`src/rtl/serial_sum_splitter.sv`:
```
`default_nettype none
// +--------------------------------------------------------------------------+
// | serial_sum_splitter: recovers b = s - a bit-serially (LSB first) behind  |
// | valid/ready handshakes, flagging pairs with no legal b.   Rev 1.0        |
// +--------------------------------------------------------------------------+
module serial_sum_splitter #(
  parameter int AW = 4,
  parameter int SW = AW + 1
) (
  input  logic          clk,
  input  logic          rst_n,
  input  logic          in_valid,
  output logic          in_ready,
  input  logic [SW-1:0] s,
  input  logic [AW-1:0] a,
  output logic          out_valid,
  input  logic          out_ready,
  output logic [AW-1:0] b,
  output logic          err
);

  localparam int CNT_W = $clog2(SW + 1);
  localparam logic [CNT_W-1:0] c_last = CNT_W'(SW - 1);

  typedef enum logic [1:0] {
    IDLE  = 2'd0,
    SHIFT = 2'd1,
    DONE  = 2'd2
  } state_t;

  state_t           r_state,     w_state_nxt;
  logic [SW-1:0]    r_s,         w_s_nxt;
  logic [SW-1:0]    r_a,         w_a_nxt;
  logic [SW-1:0]    r_diff,      w_diff_nxt;
  logic             r_borrow,    w_borrow_nxt;
  logic [CNT_W-1:0] r_cnt,       w_cnt_nxt;
  logic [AW-1:0]    r_b,         w_b_nxt;
  logic             r_err,       w_err_nxt;
  logic             r_out_valid, w_out_valid_nxt;
  logic             r_in_ready,  w_in_ready_nxt;
  logic             w_dbit;
  logic             w_borrow_bit;

  assign w_dbit       = r_s[0] ^ r_a[0] ^ r_borrow;
  assign w_borrow_bit = (~r_s[0] & (r_a[0] | r_borrow)) | (r_a[0] & r_borrow & r_s[0]);

  always_comb begin
    w_state_nxt     = r_state;
    w_s_nxt         = r_s;
    w_a_nxt         = r_a;
    w_diff_nxt      = r_diff;
    w_borrow_nxt    = r_borrow;
    w_cnt_nxt       = r_cnt;
    w_b_nxt         = r_b;
    w_err_nxt       = r_err;
    w_out_valid_nxt = r_out_valid;
    w_in_ready_nxt  = r_in_ready;
    case (r_state)
      IDLE: begin
        if (in_valid && r_in_ready) begin
          w_s_nxt        = s;
          w_a_nxt        = SW'(a);
          w_borrow_nxt   = 1'b0;
          w_cnt_nxt      = '0;
          w_in_ready_nxt = 1'b0;
          w_state_nxt    = SHIFT;
        end
      end
      SHIFT: begin
        // Operands rotate rather than shift so they return intact after SW steps.
        w_s_nxt      = {r_s[0], r_s[SW-1:1]};
        w_a_nxt      = {r_a[0], r_a[SW-1:1]};
        w_diff_nxt   = {w_dbit, r_diff[SW-1:1]};
        w_borrow_nxt = w_borrow_bit;
        w_cnt_nxt    = r_cnt + CNT_W'(1);
        if (r_cnt == c_last) begin
          w_state_nxt = DONE;
        end
      end
      DONE: begin
        if (!r_out_valid) begin
          w_b_nxt         = r_diff[AW-1:0];
          w_err_nxt       = r_borrow | r_diff[SW-1];
          w_out_valid_nxt = 1'b1;
        end else if (out_ready) begin
          w_out_valid_nxt = 1'b0;
          w_in_ready_nxt  = 1'b1;
          w_state_nxt     = IDLE;
        end
      end
      default: begin
        w_state_nxt = IDLE;
      end
    endcase
  end

  always_ff @(posedge clk or negedge rst_n) begin
    if (!rst_n) begin
      r_state     <= IDLE;
      r_s         <= '0;
      r_a         <= '0;
      r_diff      <= '0;
      r_borrow    <= 1'b0;
      r_cnt       <= '0;
      r_b         <= '0;
      r_err       <= 1'b0;
      r_out_valid <= 1'b0;
      r_in_ready  <= 1'b1;
    end else begin
      r_state     <= w_state_nxt;
      r_s         <= w_s_nxt;
      r_a         <= w_a_nxt;
      r_diff      <= w_diff_nxt;
      r_borrow    <= w_borrow_nxt;
      r_cnt       <= w_cnt_nxt;
      r_b         <= w_b_nxt;
      r_err       <= w_err_nxt;
      r_out_valid <= w_out_valid_nxt;
      r_in_ready  <= w_in_ready_nxt;
    end
  end

  always_ff @(posedge clk) begin
    if (rst_n && r_state == DONE && r_out_valid && !r_err) begin
      assert ((r_a + SW'(r_b)) == r_s)
        $info("serial_sum_splitter: Pass a+b==s (a=%0d b=%0d s=%0d)", r_a, r_b, r_s);
      else
        $error("serial_sum_splitter: a+b!=s (a=%0d b=%0d s=%0d)", r_a, r_b, r_s);
    end
    if (rst_n) begin
      assert (!(r_out_valid && r_in_ready))
        else $error("serial_sum_splitter: out_valid and in_ready both high");
    end
  end

  assign in_ready  = r_in_ready;
  assign out_valid = r_out_valid;
  assign b         = r_b;
  assign err       = r_err;

endmodule
`default_nettype wire

```
`config.mk`:
```
export PLATFORM = asap7
export DESIGN_NAME = serial_sum_splitter
export DESIGN_NICKNAME = d
export VERILOG_FILES = /design/src/rtl/serial_sum_splitter.sv
export SDC_FILE = /design/constraint.sdc
export NUM_CORES = 1
export LEC_CHECK = 0
export BUFFER_PORTS_ARGS = -buffer_cell BUFx2_ASAP7_75t_R
export CORE_MARGIN = 1.5
export CORE_UTILIZATION = 54
export CORNER = TC
export DETAILED_ROUTE_END_ITERATION = 7
export PLACE_DENSITY = 0.74
export SYNTH_ARGS = -nofsm -noshare
export SYNTH_HDL_FRONTEND = slang
export SYNTH_SLANG_ARGS = --single-unit
```
`constraint.sdc`:
```
# times in ps, capacitances in fF
create_clock -name clk -period 422 [get_ports clk]
set_clock_uncertainty 5 [all_clocks]
set_input_delay 42.2 -clock clk [delete_from_list [all_inputs] [get_ports clk]]
set_output_delay 42.2 -clock clk [all_outputs]
set_load 2 [all_outputs]
```
==> results.txt, run 1 <==
- Dividing total power by cell area gives a power density of 3220 nW/um^2.
- Combinational share of power: 0.085
* Number of global-route vias before repair: 1357
- Diodes inserted: 0
* Max-cap check violation count: 0
- M4 wire len: 27 um
* Top cells by count, synth: 28 x DFFASRHQNx1, 19 x INVx1, 18 x AO21x1
- Post-route ant nets: 0
- Final sum of negative setup slack: 0 ps
- Pins Over Slew Limit: 0
- Port Buffer Count: 19
- Maximum fanout along the worst path: 21
- The flow ran to the end, and the final reports show no timing, DRC or antenna violations.
* Worst Hold Margin: 6.99 ps
- Wire length the detailed router placed on M2: 131 um
- Final cycle utilization of the critical path: 0.659
- The number of setup buffers added after CTS is 0.
* Number of DRC violations after detailed-routing iteration 0: 41
- For this run, the slowest stage of the critical path takes 94 ps.
- Transition time at the pin with the least slew margin: 124 ps
- Number of vias after detailed routing: 1409
* Req. time, crit path: 451 ps
* Top cells by area, synth: DFFASRHQNx1 49%, OA21x2 7.6%, AO21x1 7.3%
- Worst R2R Setup Slack: 144 ps
* Placed standard-cell area: 24.2 um^2
* Post-Synthesis Cell Area: 21.5 um^2
* Share of power burned in the clock network: 0.367
* Library cell occupying the most area in the post-synthesis netlist: DFFASRHQNx1
- For this configuration, the core starts out at a cell density of 0.577.
- The floorplan step defined a die boundary enclosing 86.6 um^2.
- Setup repair after global routing left no endpoint under its margin.
* WP data arrival: 306 ps
* Layout cell share with drive strength beyond 1: 0.289
- CTS built an H-tree with a depth of 1.
- Walking the worst path, the cells encountered are INVx5 > AO21x2 > NAND2x2 > AO32x1.
- Remaining global-route overflow: 0
- Number of failing setup endpoints in the final timing report: 0
- In this run, CTS created clock tree buffers numbering 3.
- Fill cells in the final layout number 201.
- No sink is reached through more buffers than the 2 on the longest clock path.
- The slowest stage of the critical path is the DFFASRHQNx1 cell.
- The first global-routing pass estimated 583 um of wire.
- Net load switching power: 25.7 uW
- The internal power of the cells totals 53.1 uW.
- The congestion estimate from routability-driven global placement came to 0.486.
- Wire length after detailed routing: 341 um
* Switching power share of the total: 0.326
- Number of nets at the end of the flow: 202
* # resized after CTS: 0
- Sequential element share of the synthesized area: 0.495
* VDD IR max: 1580 uV
- The clock period could shrink to 278 ps.
* Top-area cell type share of the netlist area: 0.495
* Worst max-slew margin expressed relative to the limit: 0.613
* Leakage Power: 0.0190 uW
* Sinks on Clock Net: 28
- Overall die width: 9.30 um
- Number of remaining DRC errors: 0
- Proportion of synthesized flip-flops having asynchronous set or reset: 1.00
- For this run, the total global-route usage over all layers was measured as 0.0497.
- The share of total power dissipated in sequential elements is 0.548.
- M3 wirelength from detailed routing: 166 um
- Die Height: 9.30 um
- TritonCTS clock tree: done
- Yosys Warn Count: 1
* Top-level I/O count: 20
- Crit start category: flip-flop
- Number of hold-repair buffers added at the cts stage: 1
* Final hold violation count: 0
- After detailed routing, the average wire length per cell comes to 1.48 um.
- Length of the first detailed-routing pass in iterations: 3
* # placed instances: 227
- Cell class contributing the biggest share of worst-path delay: flip-flops
- Most frequent cell after synthesis: DFFASRHQNx1
* Clk Tree Root Cell: BUFx2
- Clock Latency Late Sink: 50 ps
- The synthesized netlist contains 30 unique library cells.
- Counting flops and latches in the post-synthesis netlist gives 28.
- Number of non-filler instances in the completed layout: 231
- Together, buffers and inverters on the worst path number 1.
- After routing the design area is 24.5 um^2.
- FMAX: 3600 MHz
- After detailed routing, the number of vias per cell comes to 6.10.
* Critical path capture point type: flip-flop
* Hold/Removal Path Class: in2reg
* Mean instance size in the synthesized netlist: 0.148 um^2
- Detailed Place HPWL: 247 um
- Entering global routing, the biggest net connects 29 pins.
- In this run the core area contains 22 standard-cell rows.
- Clock edge transition at the registers on the reported setup and hold paths: 43 ps
- Instance count of the mapped netlist: 145
- Core region area: 37.2 um^2
* Critical setup path kind: reg2reg
* Most used DFF post-synth: DFFASRHQNx1
- Synth-to-layout area growth: 14.0%
==> per-layer routing <==
layer,global-route usage,vias to the layer above,share of wire
M1,-,540,-
M2,0.109,775,0.38
M3,0.0995,77,0.49
M4,0.0149,17,0.079
M5,0.0188,0,0.047
M6,0,0,0
M7,0,-,0
==> power groups by stage <==
stage / combinational, uW / clock, uW / sequential [uW]
after floorplan: 2.90 / 0 / 45.0
after global placement: 6.40 / 0 / 45.0
after detailed placement: 6.46 / 0 / 45.0
after CTS: 6.62 / 29.6 / 43.2
after global routing: 7.13 / 31.9 / 43.2
final: 6.68 / 29.0 / 43.2
==> tightest hold or removal path: stages <==
cell and delay [ps]:
BUFx2 15, NAND2x1 9, AO22x2 20
==> cell usage in the layout, fill, tap and decap left out, types with 2 or more instances in the layout <==
| cell | instances |
|---|---|
| NAND2x2 | 2 |
| OA21x2 | 16 |
| XNOR2x2 | 2 |
| OAI21x1 | 2 |
| AO21x1 | 18 |
| DFFASRHQNx1 | 28 |
| INVx2 | 2 |
| AND3x1 | 17 |
| BUFx2 | 23 |
| NAND2x1 | 8 |
| AOI21x1 | 6 |
| AO32x1 | 2 |
| INVx1 | 19 |
| OR3x1 | 2 |
| TIEHIx1 | 28 |
==> cells by family (layout without fill, tap and decap cells) <==
logic type	Yosys count	after routing	synth area share
AO/OA/AOI/OAI	49	49	0.234
XOR/XNOR	2	2	0.0149
other	1	28	0.00204
AND/OR/NAND/NOR	33	33	0.142
adder cells (fa/ha/maj)	1	1	0.00611
flip-flops	28	28	0.495
buffers and inverters	31	46	0.106
==> final cells by class <==
class | instances | area (um^2) | area share
Inverter | 22 | 1.05 | 0.0429
Tie cell | 28 | 1.22 | 0.0501
Timing Repair Buffer | 21 | 1.55 | 0.0632
Sequential cell | 28 | 10.6 | 0.434
Clock buffer | 3 | 0.219 | 0.00894
Tap cell | 44 | 1.28 | 0.0524
Multi-Input combinational cell | 85 | 8.53 | 0.349
==> final timing paths <==
kind | startpoint | end | cells past startpoint
max | r_state[0]$_DFFE_PN0P_ | r_borrow$_DFFE_PN0P_ | 4
min | out_ready | r_state[1]$_DFFE_PN0P_ | 3
max reg2reg | r_state[0]$_DFFE_PN0P_ | r_borrow$_DFFE_PN0P_ | 4
min reg2reg | r_cnt[2]$_DFFE_PN0P_ | r_cnt[2]$_DFFE_PN0P_ | 1
max in group asynchronous | rst_n | in_ready$_DFFE_PN1P_ | 2
min in group asynchronous | rst_n | err$_DFFE_PN0P_ | 2
==> flip-flops by register name, summed over array words and instances, names as in the netlist <==
name and count:
b 4, err 1, in_ready 1, out_valid 1
r_a 5, r_borrow 1, r_cnt 3, r_diff 5
r_s 5, r_state 2
==> metrics by stage <==
step	power (uW)	worst slack [ps]	util
3_5_place_dp	51.5	152	0.650
6_report	78.9	144	0.658
5_1_grt	82.2	135	0.658
2_1_floorplan	47.9	198	-
4_1_cts	79.4	146	0.658
3_3_place_gp	51.4	155	0.650
No activity file was read; power rests on OpenSTA's default activity.
==> run 2, diff against run 1 <==
==> constraint.sdc (replaced) <==
# times in ps, capacitances in fF
create_clock -name clk -period 270 [get_ports clk]
set_clock_uncertainty 5 [all_clocks]
set_input_delay 27 -clock clk [delete_from_list [all_inputs] [get_ports clk]]
set_output_delay 27 -clock clk [all_outputs]
set_load 2 [all_outputs]
==> run 2 against run 1 <==
Count of clock-buffer cells in the layout grew 1. Flip-flop and latch count unchanged. Core utilization increased by 2.3 points. Sequential share of layout area is 1.5 points lower. Hold slack worse by 3.3 ps. Fmax increased by 9.2%. Sequential power grew 56%. Global-route usage rose by 0.14 points. Final cell count rose by 3.9%. Cell area up 3.5%. Register-to-register slack worse by 130 ps. Critical path type unchanged. Critical endpoint is now r_a[4]$_DFFE_PN0P_. Largest cell class unchanged. Largest power group unchanged.
==> results.txt, run 2 (same netlist as run 1, synthesis figures left out) <==
- The number of placement rows is 22 (unchanged).
- Reg2reg path depth: 4 (unchanged)
* Worst max-slew margin expressed relative to the limit: 0.743 (+0.130)
- The TritonCTS sink count was 28 (unchanged).
* FMAX: 3930 MHz (+9.2%)
* RSZ-0062 raised after global routing: no
- The length of the first detailed-routing pass in iterations came to 3 (unchanged).
- Diodes inserted: 0 (unchanged)
* Share of power burned in the clock network: 0.428 (+0.061)
- The power per cell area came to 5490 nW/um^2 (+70%).
- Detailed Place HPWL: 264 um (+7.1%)
* Number of remaining DRC errors: 0 (unchanged)
* Number of nets at the end of the flow: 210 (+4.0%)
- Top-level I/O count: 20 (unchanged)
- Wire length after detailed routing: 355 um (+4.1%)
* Number of non-filler instances in the completed layout: 240 (+3.9%)
* Number of hold-repair buffers added at the cts stage: 5 (+4)
- The switching fraction of total power is 0.306 (-0.0208).
- The global routing M2 resource utilization was 0.115 (+0.00604).
- Fill cells: 207 (+3.0%)
- Utilization after layout: 0.681 (+0.0231)
* Layout cell share with drive strength beyond 1: 0.321 (+0.0327)
- M4 GRT Util: 0.0140 (-0.000932)
- WP data arrival: 284 ps (-23 ps)
* Clk Tree Root Cell: BUFx2
- In the final layout, the registers with the most flip-flops are r_a x5, r_diff x5, r_s x5.
- Max clock buf depth: 2 (unchanged)
* Synth-to-layout area growth: 18.0%
* Number of vias after detailed routing: 1427 (+1.3%)
- The y dimension of the die was 9.30 um (unchanged).
* VDD IR max: 3010 uV (+90%)
- The final weighted congestion in routability-driven placement came to 0.476 (-2.0%).
- Die outline area: 86.6 um^2 (unchanged)
- Initial Util: 0.577 (unchanged)
* Setup repair bufs after CTS: 0 (unchanged)
- Pins Over Slew Limit: 0 (unchanged)
* Combined area of the multi-input logic cells: 8.53 um^2 (unchanged)
- The total track usage was 0.0511 (+0.00145).
- The net switching power figure came to 42.5 uW (+65%).
* Clock edge transition at the registers on the reported setup and hold paths: 48 ps (+5 ps)
* Number of DRC violations after detailed-routing iteration 0: 56 (+37%)
- Combinational share of power: 0.087 (+0.002)
- Sequential share of power: 0.486 (-0.062)
* Clock Latency Late Sink: 52 ps (+2 ps)
* Core region area: 37.2 um^2 (unchanged)
- Hold/Removal Path Class: in2reg
- In the layout the commonest cells are 28 x DFFASRHQNx1, 28 x TIEHIx1, 28 x BUFx2, 19 x INVx1, 18 x AO21x1.
* Area taken by flip-flops and latches: 10.6 um^2 (unchanged)
* Port Buffer Count: 19 (unchanged)
- The routed length per instance came to 1.48 um (+0.20%).
* Run status: complete, no violations
* Overall die width: 9.30 um (unchanged)
* TritonCTS clock tree: done
- The largest net degree at the start of global routing was 23 (-21%).
- The M3 usage is 0.103 (+0.00358).
- The layer flagged by global routing as most heavily used is M2.
* Req. time, crit path: 299 ps (-151 ps)
- The total global routing overflow was 0 (unchanged).
* Post-route ant nets: 0 (unchanged)
* Transition time at the pin with the least slew margin: 82.1 ps (-41.7 ps)
* P_int: 96.5 uW (+82%)
- Number of global-route vias before repair: 1298 (-4.3%)
- The worst setup path is captured at a flip-flop.
* Wire length of the first global-routing pass: 583 um (unchanged)
* Worst hold path cell count: 4 (+1)
* Htree depth: 1 (unchanged)
- The cell leakage power was 0.0203 uW (+6.9%).
* Total CTS buffers: 3 (unchanged)
- The number of cells in the design after placement was 230 (+1.3%).
* Time the final worst path needs with I/O delays and setup: 254 ps (-23.5 ps)
* # resized after CTS: 0 (unchanged)
- Critical setup path kind: reg2reg
- Crit start category: flip-flop
- Final sum of negative setup slack: 0 ps (unchanged)
* Max-cap check violation count: 0 (unchanged)
- Final cycle utilization of the critical path: 0.942 (+0.284)
* Maximum fanout along the worst path: 21 (unchanged)
- Routed via count divided by cell count: 5.95 (-2.5%)
- The number of hold violations in the final report came to 0 (unchanged).
- The number of setup violations in the final report was 0 (unchanged).
[run 2: cell types whose count changed in the layout (fill, tap and decap cells not counted), sizes merged]
cell and change:
BUF +9
[run 2: worst max-delay path, cell delays in order (launching register included)]
cell         delay (ps)
DFFASRHQNx1          81
INVx5                26
AO21x2               49
NAND2x2              37
AO32x1               35
[run 2: power by group through the flow]
| stage | Clock [uW] | Sequential (uW) | Combinational, uW |
|---|---|---|---|
| after floorplan | 0 | 70.4 | 4.52 |
| after global placement | 0 | 70.3 | 10.5 |
| after detailed placement | 0 | 70.3 | 10.5 |
| after CTS | 60.1 | 67.5 | 11.7 |
| after global routing | 64.2 | 67.5 | 12.8 |
| final | 59.4 | 67.5 | 12.0 |
[run 2: final timing paths]
check	start	endpoint	slack, ps
max in group asynchronous	rst_n	in_ready$_DFFE_PN1P_	195
setup / recovery	r_state[0]$_DFFE_PN0P_	r_a[4]$_DFFE_PN0P_	16
min in group asynchronous	rst_n	b[1]$_DFFE_PN0P_	8
setup reg to reg	r_state[0]$_DFFE_PN0P_	r_a[4]$_DFFE_PN0P_	16
hold / removal	out_ready	r_state[1]$_DFFE_PN0P_	4
hold reg to reg	r_cnt[2]$_DFFE_PN0P_	r_cnt[2]$_DFFE_PN0P_	49
[run 2: metal layers]
layer	wire length, um	part of all wire	vias to the layer above
M1	-	-	557
M7	0	0	-
M5	10	0.028	0
M2	134	0.38	763
M3	177	0.50	95
M4	32	0.090	12
M6	0	0	0
[run 2: layout make-up]
type,instances,area share
multi-input cells,85,0.337
repair buffers,29,0.0881
well taps,44,0.0507
flip-flops and latches,28,0.419
tie cells,28,0.0484
inverters,22,0.0415
clock buffers,4,0.0155
[run 2: metrics by stage]
| stage | total power [uW] | instance area (um^2) | hold slack [ps] | setup slack, ps |
|---|---|---|---|---|
| 2_1_floorplan | 74.9 | 22.6 | -4.67 | 46.3 |
| 3_3_place_gp | 80.8 | 24.5 | 33.7 | 29.9 |
| 3_5_place_dp | 80.8 | 24.5 | 33.8 | 26.5 |
| 4_1_cts | 139 | 25.3 | 2.70 | 19.1 |
| 5_1_grt | 145 | 25.3 | 0.0435 | 11.3 |
| 6_report | 139 | 25.3 | 3.68 | 15.6 |
